File: src/rtl/crossbar_port_sched.sv
// crossbar_port_sched
//   Packet-level round-robin scheduler for one crossbar output port. Grants one
//   requesting input port, holds the grant until the last beat of the packet
//   is accepted, then rotates priority to the port after the winner.
//
//   Optional feature macro: CROSSBAR_SCHED_TIMEOUT_EN
//     Adds a stall watchdog that force-releases a grant after TIMEOUT_CYC
//     consecutive cycles without an accepted beat.
//
//   Ports
//     i_sys_clk, i_sys_rst_n : clock, asynchronous active-low reset
//     i_req                  : per-input request vector
//     i_beat_valid/ready/last: beat handshake of the granted (muxed) input
//     o_grant / o_grant_idx  : one-hot grant and its binary index (mux select)
//     o_grant_valid          : a grant is active
//     o_pkt_done             : 1-cycle pulse when a grant is released
//     o_timeout              : 1-cycle pulse when the release was a watchdog one
module crossbar_port_sched #(
  parameter int PORT_NUM    = 10,
  parameter int IDX_W       = 4,
  parameter int TIMEOUT_CYC = 1023
) (
  input  logic                i_sys_clk,
  input  logic                i_sys_rst_n,
  input  logic [PORT_NUM-1:0] i_req,
  input  logic                i_beat_valid,
  input  logic                i_beat_ready,
  input  logic                i_beat_last,
  output logic [PORT_NUM-1:0] o_grant,
  output logic [IDX_W-1:0]    o_grant_idx,
  output logic                o_grant_valid,
  output logic                o_pkt_done,
  output logic                o_timeout
);

  typedef enum logic [1:0] {IDLE, XFER, RELEASE} state_e;

  state_e              state_q, state_d;
  logic [PORT_NUM-1:0] pri_q, pri_d;
  logic [PORT_NUM-1:0] grant_q, grant_d;
  logic [IDX_W-1:0]    idx_q, idx_d;
  logic                gv_q, gv_d;
  logic                done_q, done_d;

  logic                  beat_acc;
  logic                  stall_hit;
  logic [2*PORT_NUM-1:0] req_dbl, win_dbl;
  logic [PORT_NUM-1:0]   win;
  logic [IDX_W-1:0]      win_idx;

  assign beat_acc = i_beat_valid & i_beat_ready;

  // First set request at or above the pointer, with wrap: subtracting the
  // one-hot pointer from the doubled vector clears exactly the lowest set
  // bit at/above it; the upper copy catches the wrapped case.
  assign req_dbl = {i_req, i_req};
  assign win_dbl = req_dbl & ~(req_dbl - {{PORT_NUM{1'b0}}, pri_q});
  assign win     = win_dbl[PORT_NUM-1:0] | win_dbl[2*PORT_NUM-1:PORT_NUM];

  always_comb begin
    win_idx = '0;
    for (int i = 0; i < PORT_NUM; i++)
      if (win[i]) win_idx = IDX_W'(i);
  end

  always_comb begin
    state_d = state_q;
    pri_d   = pri_q;
    grant_d = grant_q;
    idx_d   = idx_q;
    gv_d    = gv_q;
    done_d  = 1'b0;
    case (state_q)
      IDLE: begin
        if (|i_req) begin
          grant_d = win;
          idx_d   = win_idx;
          gv_d    = 1'b1;
          state_d = XFER;
        end
      end
      XFER: begin
        if ((beat_acc && i_beat_last) || stall_hit) state_d = RELEASE;
      end
      RELEASE: begin
        grant_d = '0;
        idx_d   = '0;
        gv_d    = 1'b0;
        done_d  = 1'b1;
        // grant is one-hot, so rotating it left is one-hot(idx+1 mod N)
        pri_d   = {grant_q[PORT_NUM-2:0], grant_q[PORT_NUM-1]};
        state_d = IDLE;
      end
      default: state_d = IDLE;
    endcase
  end

  always_ff @(posedge i_sys_clk or negedge i_sys_rst_n) begin
    if (!i_sys_rst_n) begin
      state_q <= IDLE;
      pri_q   <= PORT_NUM'(1);
      grant_q <= '0;
      idx_q   <= '0;
      gv_q    <= 1'b0;
      done_q  <= 1'b0;
    end else begin
      state_q <= state_d;
      pri_q   <= pri_d;
      grant_q <= grant_d;
      idx_q   <= idx_d;
      gv_q    <= gv_d;
      done_q  <= done_d;
    end
  end

`ifdef CROSSBAR_SCHED_TIMEOUT_EN
  localparam int CNT_W = $clog2(TIMEOUT_CYC + 1);

  logic [CNT_W-1:0] cnt_q;
  logic             tpend_q;  // current RELEASE was caused by the watchdog
  logic             to_q;

  // cnt_q counts stalls already seen; this cycle is stall number cnt_q+1
  assign stall_hit = (state_q == XFER) && !beat_acc &&
                     (cnt_q == CNT_W'(TIMEOUT_CYC - 1));

  always_ff @(posedge i_sys_clk or negedge i_sys_rst_n) begin
    if (!i_sys_rst_n) begin
      cnt_q   <= '0;
      tpend_q <= 1'b0;
      to_q    <= 1'b0;
    end else begin
      to_q <= (state_q == RELEASE) && tpend_q;
      if (state_q == XFER && stall_hit) tpend_q <= 1'b1;
      else if (state_q == RELEASE)      tpend_q <= 1'b0;
      if (state_q != XFER || beat_acc)  cnt_q   <= '0;
      else                              cnt_q   <= cnt_q + 1'b1;
    end
  end

  assign o_timeout = to_q;
`else
  logic unused_cfg;
  assign unused_cfg = (TIMEOUT_CYC > 0);
  assign stall_hit  = 1'b0;
  assign o_timeout  = 1'b0;
`endif

  assign o_grant       = grant_q;
  assign o_grant_idx   = idx_q;
  assign o_grant_valid = gv_q;
  assign o_pkt_done    = done_q;

endmodule

File: config.mk
export PLATFORM = asap7
export DESIGN_NAME = crossbar_port_sched
export DESIGN_NICKNAME = d
export VERILOG_FILES = /design/src/rtl/crossbar_port_sched.sv
export SDC_FILE = /design/constraint.sdc
export NUM_CORES = 1
export LEC_CHECK = 0
export BUFFER_PORTS_ARGS = -buffer_cell BUFx2_ASAP7_75t_R
export CORE_UTILIZATION = 30
export CORNER = TC
export CTS_BUF_LIST = BUFx8_ASAP7_75t_R
export DETAILED_ROUTE_END_ITERATION = 12
export PLACE_DENSITY = 0.57
export SLEW_MARGIN = 20
export SYNTH_ARGS = -nofsm -noshare
export SYNTH_HDL_FRONTEND = slang
export SYNTH_SLANG_ARGS = --single-unit
export TNS_END_PERCENT = 30
File: constraint.sdc
# times in ps, capacitances in fF
create_clock -name i_sys_clk -period 796 [get_ports i_sys_clk]
set_input_delay 79.6 -clock i_sys_clk [delete_from_list [all_inputs] [get_ports i_sys_clk]]
set_output_delay 79.6 -clock i_sys_clk [all_outputs]
set_load 1 [all_outputs]
File: asap7_excerpts/config.mk
# Some lines of asap7/config.mk
# A value set with ?= is a default, which the design's own settings replace.
export DONT_USE_CELLS          = *x1p*_ASAP7* *xp*_ASAP7*
export DONT_USE_CELLS          += SDF* ICG*
export IO_PLACER_H             ?= M4
export IO_PLACER_V             ?= M5
export MIN_ROUTING_LAYER       ?= M2
export MIN_CLK_ROUTING_LAYER   ?= M4
export MAX_ROUTING_LAYER       ?= M7
File: asap7_excerpts/tech.lef
# Some lines of asap7/lef/asap7_tech_1x_201209.lef
LAYER M2
  TYPE ROUTING ;
  DIRECTION HORIZONTAL ;
  WIDTH 0.018 ;
  PITCH 0.045 0.036 ;
END M2
LAYER M3
  TYPE ROUTING ;
  DIRECTION VERTICAL ;
  PITCH 0.036 ;
  WIDTH 0.018 ;
END M3
LAYER M4
  TYPE ROUTING ;
  DIRECTION HORIZONTAL ;
  PITCH 0.048 ;
  WIDTH 0.024 ;
END M4
LAYER M5
  TYPE ROUTING ;
  DIRECTION VERTICAL ;
  PITCH 0.048 ;
  WIDTH 0.024 ;
END M5
LAYER M6
  TYPE ROUTING ;
  DIRECTION HORIZONTAL ;
  PITCH 0.064 ;
  WIDTH 0.032 ;
END M6
LAYER M7
  TYPE ROUTING ;
  DIRECTION VERTICAL ;
  PITCH 0.064 ;
  WIDTH 0.032 ;
  TYPE ROUTING ;
  DIRECTION VERTICAL ;
END M7
# Some lines of asap7/lef/asap7sc7p5t_28_R_1x_220121a.lef
SITE asap7sc7p5t
  CLASS CORE ;
  SIZE 0.054 BY 0.270 ;
END asap7sc7p5t
File: asap7_excerpts/setRC.tcl
# Some lines of asap7/setRC.tcl
# Resistance in kohm and capacitance in fF, per um of wire. Final timing uses extracted values instead.
set_layer_rc -layer M2 -resistance 4.62311E-02 -capacitance 1.84542E-01
set_layer_rc -layer M3 -resistance 3.63251E-02 -capacitance 1.53955E-01
set_layer_rc -layer M4 -resistance 2.03083E-02 -capacitance 1.89434E-01
set_layer_rc -layer M5 -resistance 1.93005E-02 -capacitance 1.71593E-01
set_layer_rc -layer M6 -resistance 1.18619E-02 -capacitance 1.76146E-01
set_layer_rc -layer M7 -resistance 1.25311E-02 -capacitance 1.47030E-01
set_wire_rc -signal -resistance 3.23151E-02 -capacitance 1.73323E-01
set_wire_rc -clock -resistance 5.13971E-02 -capacitance 1.44549E-01
File: asap7_excerpts/cells.lib
/* Excerpt of the cell library that the flow read, with its values unchanged. It holds, for a
   selection of cell families, the type with the most instances after synthesis. Some cells of the
   worst setup path after layout are included. Delay tables are given for some arcs of that path. Of
   an arc's conditions, only those that set its delay on the path are kept. All files have the units
   and conditions of the first. Other cells, attributes and tables are omitted. */
/* asap7/lib/NLDM/asap7sc7p5t_AO_RVT_TT_nldm_211120.lib.gz */
library (asap7sc7p5t_AO_RVT_TT_nldm_211120) {
  delay_model : table_lookup;
  capacitive_load_unit (1,ff);
  leakage_power_unit : "1pW";
  time_unit : "1ps";
  voltage_unit : "1V";
  nom_temperature : 25;
  nom_voltage : 0.7;
  operating_conditions (PVT_0P7V_25C) {
    process : 1;
    temperature : 25;
    voltage : 0.7;
  }
  lu_table_template (delay_template_7x7_x1) {
    variable_1 : input_net_transition;
    variable_2 : total_output_net_capacitance;
  }
  cell (AO221x1_ASAP7_75t_R) {
    area : 0.1458;
    pin (Y) {
      direction : output;
      function : "(A1 * A2) + (B1 * B2) + (C)";
      timing () {
        related_pin : "B2";
        timing_sense : positive_unate;
        timing_type : combinational;
        when : "(A1 * !A2 * B1 * !C)";
        cell_fall (delay_template_7x7_x1) {
          index_1 ("5, 10, 20, 40, 80, 160, 320");
          index_2 ("0.72, 1.44, 2.88, 5.76, 11.52, 23.04, 46.08");
          values ( \
            "27.4815, 31.0842, 37.031, 47.3504, 66.5063, 103.988, 178.705", \
            "28.7274, 32.323, 38.2752, 48.5892, 67.7418, 105.237, 179.954", \
            "31.5795, 35.1808, 41.1322, 51.4441, 70.6053, 108.109, 182.826", \
            "37.4511, 41.0643, 47.0071, 57.3157, 76.4783, 113.978, 188.697", \
            "46.1815, 49.9456, 56.0255, 66.5687, 85.921, 123.458, 198.176", \
            "58.1104, 62.0602, 68.2256, 78.9749, 98.3479, 136.295, 211.041", \
            "74.079, 78.5137, 85.2404, 96.1473, 115.476, 153.167, 228.291" \
          );
        }
      }
    }
    pin (A1) {
      direction : input;
      capacitance : 0.47191;
    }
    pin (A2) {
      direction : input;
      capacitance : 0.437606;
    }
    pin (B1) {
      direction : input;
      capacitance : 0.517836;
    }
    pin (B2) {
      direction : input;
      capacitance : 0.484954;
    }
    pin (C) {
      direction : input;
      capacitance : 0.481658;
    }
  }
}
/* asap7/lib/NLDM/asap7sc7p5t_INVBUF_RVT_TT_nldm_220122.lib.gz */
library (asap7sc7p5t_INVBUF_RVT_TT_nldm_211120) {
  lu_table_template (delay_template_7x7_x1) {
    variable_1 : input_net_transition;
    variable_2 : total_output_net_capacitance;
  }
  cell (INVx1_ASAP7_75t_R) {
    area : 0.04374;
    leakage_power () {
      value : 51.1588;
    }
    pin (Y) {
      direction : output;
      function : "!A";
      timing () {
        related_pin : "A";
        timing_sense : negative_unate;
        timing_type : combinational;
        cell_fall (delay_template_7x7_x1) {
          index_1 ("5, 10, 20, 40, 80, 160, 320");
          index_2 ("0.72, 1.44, 2.88, 5.76, 11.52, 23.04, 46.08");
          values ( \
            "6.00518, 8.39622, 13.0781, 22.4237, 41.1426, 78.379, 153.031", \
            "7.71302, 10.1596, 14.8368, 24.1492, 42.761, 80.0613, 154.617", \
            "10.1061, 13.3743, 18.4017, 27.697, 46.399, 83.5346, 158.105", \
            "13.269, 17.8226, 24.5832, 35.049, 53.655, 90.7296, 165.181", \
            "17.3575, 23.7179, 33.1966, 47.1425, 68.0362, 105.158, 179.514", \
            "22.5185, 31.2389, 44.3655, 63.7283, 92.1292, 134.491, 208.906", \
            "28.6074, 40.4989, 58.5851, 85.3283, 124.678, 182.428, 267.697" \
          );
        }
      }
    }
    pin (A) {
      direction : input;
      capacitance : 0.619928;
    }
  }
}
/* asap7/lib/NLDM/asap7sc7p5t_OA_RVT_TT_nldm_211120.lib.gz */
library (asap7sc7p5t_OA_RVT_TT_nldm_211120) {
  cell (OA21x2_ASAP7_75t_R) {
    area : 0.10206;
    leakage_power () {
      value : 177.822;
    }
    pin (Y) {
      direction : output;
      function : "(A1 * B) + (A2 * B)";
    }
    pin (A1) {
      direction : input;
      capacitance : 0.554684;
    }
    pin (A2) {
      direction : input;
      capacitance : 0.584891;
    }
    pin (B) {
      direction : input;
      capacitance : 0.572654;
    }
  }
}
/* asap7/lib/NLDM/asap7sc7p5t_SEQ_RVT_TT_nldm_220123.lib */
library (asap7sc7p5t_SEQ_RVT_TT_nldm_220123) {
  cell (DFFASRHQNx1_ASAP7_75t_R) {
    area : 0.37908;
    leakage_power () {
      value : 288.555;
    }
    pin (QN) {
      direction : output;
      function : "IQN";
    }
    pin (CLK) {
      direction : input;
      capacitance : 0.462899;
    }
    pin (D) {
      direction : input;
      capacitance : 0.561679;
    }
    pin (RESETN) {
      direction : input;
      capacitance : 0.73979;
    }
    pin (SETN) {
      direction : input;
      capacitance : 1.07945;
    }
    ff (IQN,IQNN) {
      clear : "!SETN";
      clocked_on : "CLK";
      next_state : "!D";
      preset : "!RESETN";
    }
  }
}
/* asap7/lib/NLDM/asap7sc7p5t_SIMPLE_RVT_TT_nldm_211120.lib.gz */
library (asap7sc7p5t_SIMPLE_RVT_TT_nldm_211120) {
  cell (NAND2x1_ASAP7_75t_R) {
    area : 0.08748;
    leakage_power () {
      value : 91.2355;
    }
    pin (Y) {
      direction : output;
      function : "(!A) + (!B)";
    }
    pin (A) {
      direction : input;
      capacitance : 0.990183;
    }
    pin (B) {
      direction : input;
      capacitance : 0.990331;
    }
  }
}
# Cells and area after synthesis, for the excerpt's cell types
[synth_cells_by_type]
columns = ["cell_type", "n", "area_um2"]
rows = [
  ["INVx1", 35, 1.531],
  ["DFFASRHQNx1", 28, 10.614],
  ["OA21x2", 24, 2.449],
  ["NAND2x1", 14, 1.225],
  ["AO221x1", 3, 0.437],
  ["types not in the excerpt (31)", 122, 13.326],
  ["all cells", 226, 29.583],
]

# Worst setup path after layout, arc by arc
# Extracted parasitics: loads include the wires, and delays are computed at the effective capacitance, not at the whole load.
[layout_path_start]
path_type = "register -> register"
launch_clk_at_ps = 46.6
[layout_path_arcs]
columns = ["cell_type", "pins", "edges", "wire_delay_in_ps", "input_transition_ps", "load_cap_fF", "arc_delay_ps", "t_out_ps"]
rows = [
  ["DFFASRHQNx1", "CLK -> QN", "rise -> fall", 0.0, 18.5, 2.34, 68.2, 114.8],
  ["OR2x2", "A -> Y", "fall -> fall", 0.4, 35.1, 2.70, 33.7, 148.9],
  ["FAx1", "CI -> CON", "fall -> rise", 0.2, 16.0, 1.25, 26.2, 175.3],
  ["INVx1", "A -> Y", "rise -> fall", 0.1, 49.7, 1.05, 16.5, 191.8],
  ["MAJx2", "C -> Y", "fall -> fall", 0.1, 18.3, 1.87, 32.1, 224.0],
  ["AO221x1", "B2 -> Y", "fall -> fall", 0.2, 14.8, 2.24, 36.9, 261.1],
  ["NAND2x1", "A -> Y", "fall -> rise", 0.2, 23.4, 1.01, 17.9, 279.2],
  ["XNOR2x2", "B -> Y", "rise -> fall", 0.1, 18.4, 0.62, 35.7, 315.1],
  ["AO32x1", "B1 -> Y", "fall -> fall", 0.1, 9.7, 4.56, 43.9, 359.0],
  ["OR2x2", "B -> Y", "fall -> fall", 1.0, 39.1, 0.70, 31.2, 391.2],
  ["AO21x1", "B -> Y", "fall -> fall", 0.1, 9.4, 0.54, 21.1, 412.4],
  ["AO32x1", "A3 -> Y", "fall -> fall", 0.0, 8.6, 0.77, 31.1, 443.5],
]
[layout_path_end]
arrival_ps = 443.6
required_ps = 837.8
slack_ps = 394.2

==> flow_metrics.py <==
metrics = {
    "drt": {
        "drc_errors": 0,
        "via_per_inst": 6.177,
        "final_antenna_net_count": 0,
        "dr.pass1.iters": 4,
        "m4WireLength_um": 50,
        "num_vias": 2125,
        "wl_m3_um": 290,
        "avgRoutedWirePerCell_um": 1.823,
        "wl_m2_um": 265,
        "routed_wl_um": 627,
        "drtIter0Drc": 43,
    },
    "die": {
        "io_pins": 32,
        "start_util_pct": 30.80,
        "die-area_um2": 142.3,
        "std_cell_rows": 36,
        "die_x_um": 11.93,
        "die_y_um": 11.93,
        "core_area_um2": 96.05,
    },
    "sta": {
        "skew_ps": 3.818,
        "finalHoldViolCount": 0,
        "relSlewSlack_pct": 55.89,
        "fin_tns_setup_ps": 0,
        "min_period_over_period_pct": 50.48,
        "whs_ps": 47.37,
        "slew_violations": 0,
        "tightestPinTransition_ps": 141.1,
        "setup_viol": 0,
        "rsz0062_at_grt": "no",
        "post-route-min-period_ps": 401.8,
        "fmax_mhz": 2489,
    },
    "final_layout": {
        "area_growth_pct": 16.21,
        "final_nets": 290,
        "multi_input_area_um2": 16.15,
        "register_area_um2": 10.61,
        "num_antenna_cells": 0,
        "fillers": 510,
        "drive_above_1_share_pct": 37.13,
        "final_cell_mix": "35 x INVx1, 30 x BUFx2, 28 x DFFASRHQNx1, 28 x TIEHIx1, 24 x OA21x2",
        "layout_commonest_cell": "INVx1",
    },
    "critical_path": {
        "worstPathMaxFanout": 5,
        "start_kind": "flop",
        "crit_type": "reg -> reg",
        "cp-end-kind": "flop",
        "crit_arrival_ps": 444,
        "crit_required_ps": 838,
    },
    "yosys": {
        "synth_cell_types": 36,
        "synth.avg_cell_area_um2": 0.1309,
        "netlist_area_um2": 29.58,
        "synthCells": 226,
        "yosysSeqAreaShare_pct": 35.88,
        "yosys_warnings": 1,
        "ys_async_sr_fraction_pct": 100.0,
        "ys.flop_type": "DFFASRHQNx1",
        "ys_seq_elements": 28,
    },
    "global_routing": {
        "grt_usage_pct": 5.569,
        "grt_pass1_vias": 2009,
        "grt_max_degree": 29,
        "grt_overflow": 0,
        "grt_pass1_wl_um": 1004,
    },
    "clock_network": {
        "clockRootBuffer": "BUFx8",
        "cts_hold_buffers": 0,
        "cts_setup_buffers": 0,
        "ctsHtreeMaxLevel": 1,
        "cts_tree": "done",
        "clk_pin_slew_ps": 19,
        "clock_sinks": 28,
        "cts_buffers": 3,
        "clock_latency_ps": 48,
        "cts_buffer_depth": 2,
        "cts_resized": 0,
    },
    "pwr": {
        "leakagePower_uw": 0.02137,
        "p_per_area_nw_per_um2": 8121,
        "irDropWorstVdd_mv": 1.879,
    },
    "status": {
        "status": "complete, no violations",
    },
    "job": {
        "drv_cap": 0,
    },
    "place": {
        "place.gp.congestion": 0.5508,
        "io_buffers": 30,
        "hpwl_um": 499.6,
    },
    "worst_hold_path": {
        "min_path_type": "in -> async",
    },
}
power breakdown:
| part | switching [µW] | total, µW | leakage, µW | internal [µW] |
|---|---|---|---|---|
| clock network | 11.8 | 24.8 | 0.000716 | 12.9 |
| logic | 79.2 | 171 | 0.0160 | 91.6 |
| registers | 20.1 | 83.6 | 0.00466 | 63.6 |
| total | 111 | 279 | 0.0214 | 168 |
synth_stat cells (2+ instances only):
master | n | area share [%]
AND3x1 | 5 | 1.5
DFFASRHQNx1 | 28 | 36
AND4x1 | 2 | 0.69
OR3x1 | 8 | 2.4
OA21x2 | 24 | 8.3
INVx1 | 35 | 5.2
OR2x2 | 8 | 2.4
AOI22x1 | 4 | 2.0
NAND2x1 | 14 | 4.1
OAI22x1 | 5 | 2.5
MAJx2 | 7 | 3.1
BUFx2 | 10 | 2.5
AO221x1 | 3 | 1.5
XNOR2x2 | 2 | 1.1
AO21x1 | 10 | 3.0
XOR2x2 | 7 | 3.8
AOI211x1 | 2 | 1.2
OA211x2 | 4 | 1.6
NOR2x1 | 7 | 2.1
AND2x2 | 13 | 3.8
OAI21x1 | 3 | 1.2
BUFx3 | 2 | 0.59
BUFx6f | 2 | 0.99
OR4x1 | 3 | 1.0
AO32x1 | 4 | 1.6
AO22x1 | 4 | 1.8
worst paths after layout:
kind                                start        endpoint  slack, ps  cells after the start
hold reg to reg            o_grant_idx[3]  o_grant_idx[3]         58                      1
setup / recovery                 pri_q[0]  o_grant_idx[1]        394                     11
setup reg to reg                 pri_q[0]  o_grant_idx[1]        394                     11
max in group asynchronous     i_sys_rst_n        pri_q[0]        694                      1
hold / removal                i_sys_rst_n        pri_q[2]         47                      1
min in group i_sys_clk     o_grant_idx[3]  o_grant_idx[3]         58                      1
worst max-delay path, cell delays in order (launching register included):
cell and delay, ps:
DFFASRHQNx1 68, OR2x2 34, FAx1 26, INVx1 17
MAJx2 32, AO221x1 37, NAND2x1 18, XNOR2x2 36
AO32x1 44, OR2x2 31, AO21x1 21, AO32x1 31
area by class of cell:
class | instances | area share, %
well taps | 72 | 6.107
clock buffers | 3 | 1.527
tie cells | 29 | 3.690
multi-input cells | 147 | 46.99
inverters | 35 | 4.453
repair buffers | 30 | 6.361
flip-flops and latches | 28 | 30.87
routing by layer:
| metal | part of all wire (%) | GRT usage, % | vias to the layer above |
|---|---|---|---|
| M1 | - | - | 828 |
| M2 | 42 | 13.38 | 1166 |
| M3 | 46 | 10.83 | 114 |
| M4 | 8.0 | 1.783 | 17 |
| M5 | 3.3 | 1.221 | 0 |
| M6 | 0 | 0 | 0 |
| M7 | 0 | 0 | - |
cells by family after synthesis:
| logic type | Yosys count | synth area share, % |
|---|---|---|
| XOR/XNOR | 10 | 5.471 |
| adder cells (fa/ha/maj) | 8 | 3.795 |
| AND/OR/NAND/NOR | 61 | 18.38 |
| buffers and inverters | 49 | 9.216 |
| flip-flops | 28 | 35.88 |
| AO/OA/AOI/OAI | 68 | 26.96 |
| other | 2 | 0.2957 |
state kept, by name, summed over array words and instances, names as in the netlist:
name,count
o_grant,10
pri_q,10
o_grant_idx,4
state_q,2
o_grant_valid,1
o_pkt_done,1
through the flow:
stage | total power (µW) | utilization, % | cell area, µm² | worst slack (ps) | instances
2_1_floorplan | 230.0 | - | 30.76 | 366.3 | 253
5_1_grt | 291.7 | 35.79 | 34.38 | 382.8 | 344
3_3_place_gp | 255.3 | 35.25 | 33.85 | 360.5 | 341
3_5_place_dp | 255.8 | 35.25 | 33.85 | 355.9 | 341
4_1_cts | 281.2 | 35.79 | 34.38 | 393.7 | 344
6_report | 279.2 | 35.79 | 34.38 | 394.2 | 344
No activity file was read; power rests on OpenSTA's default activity.
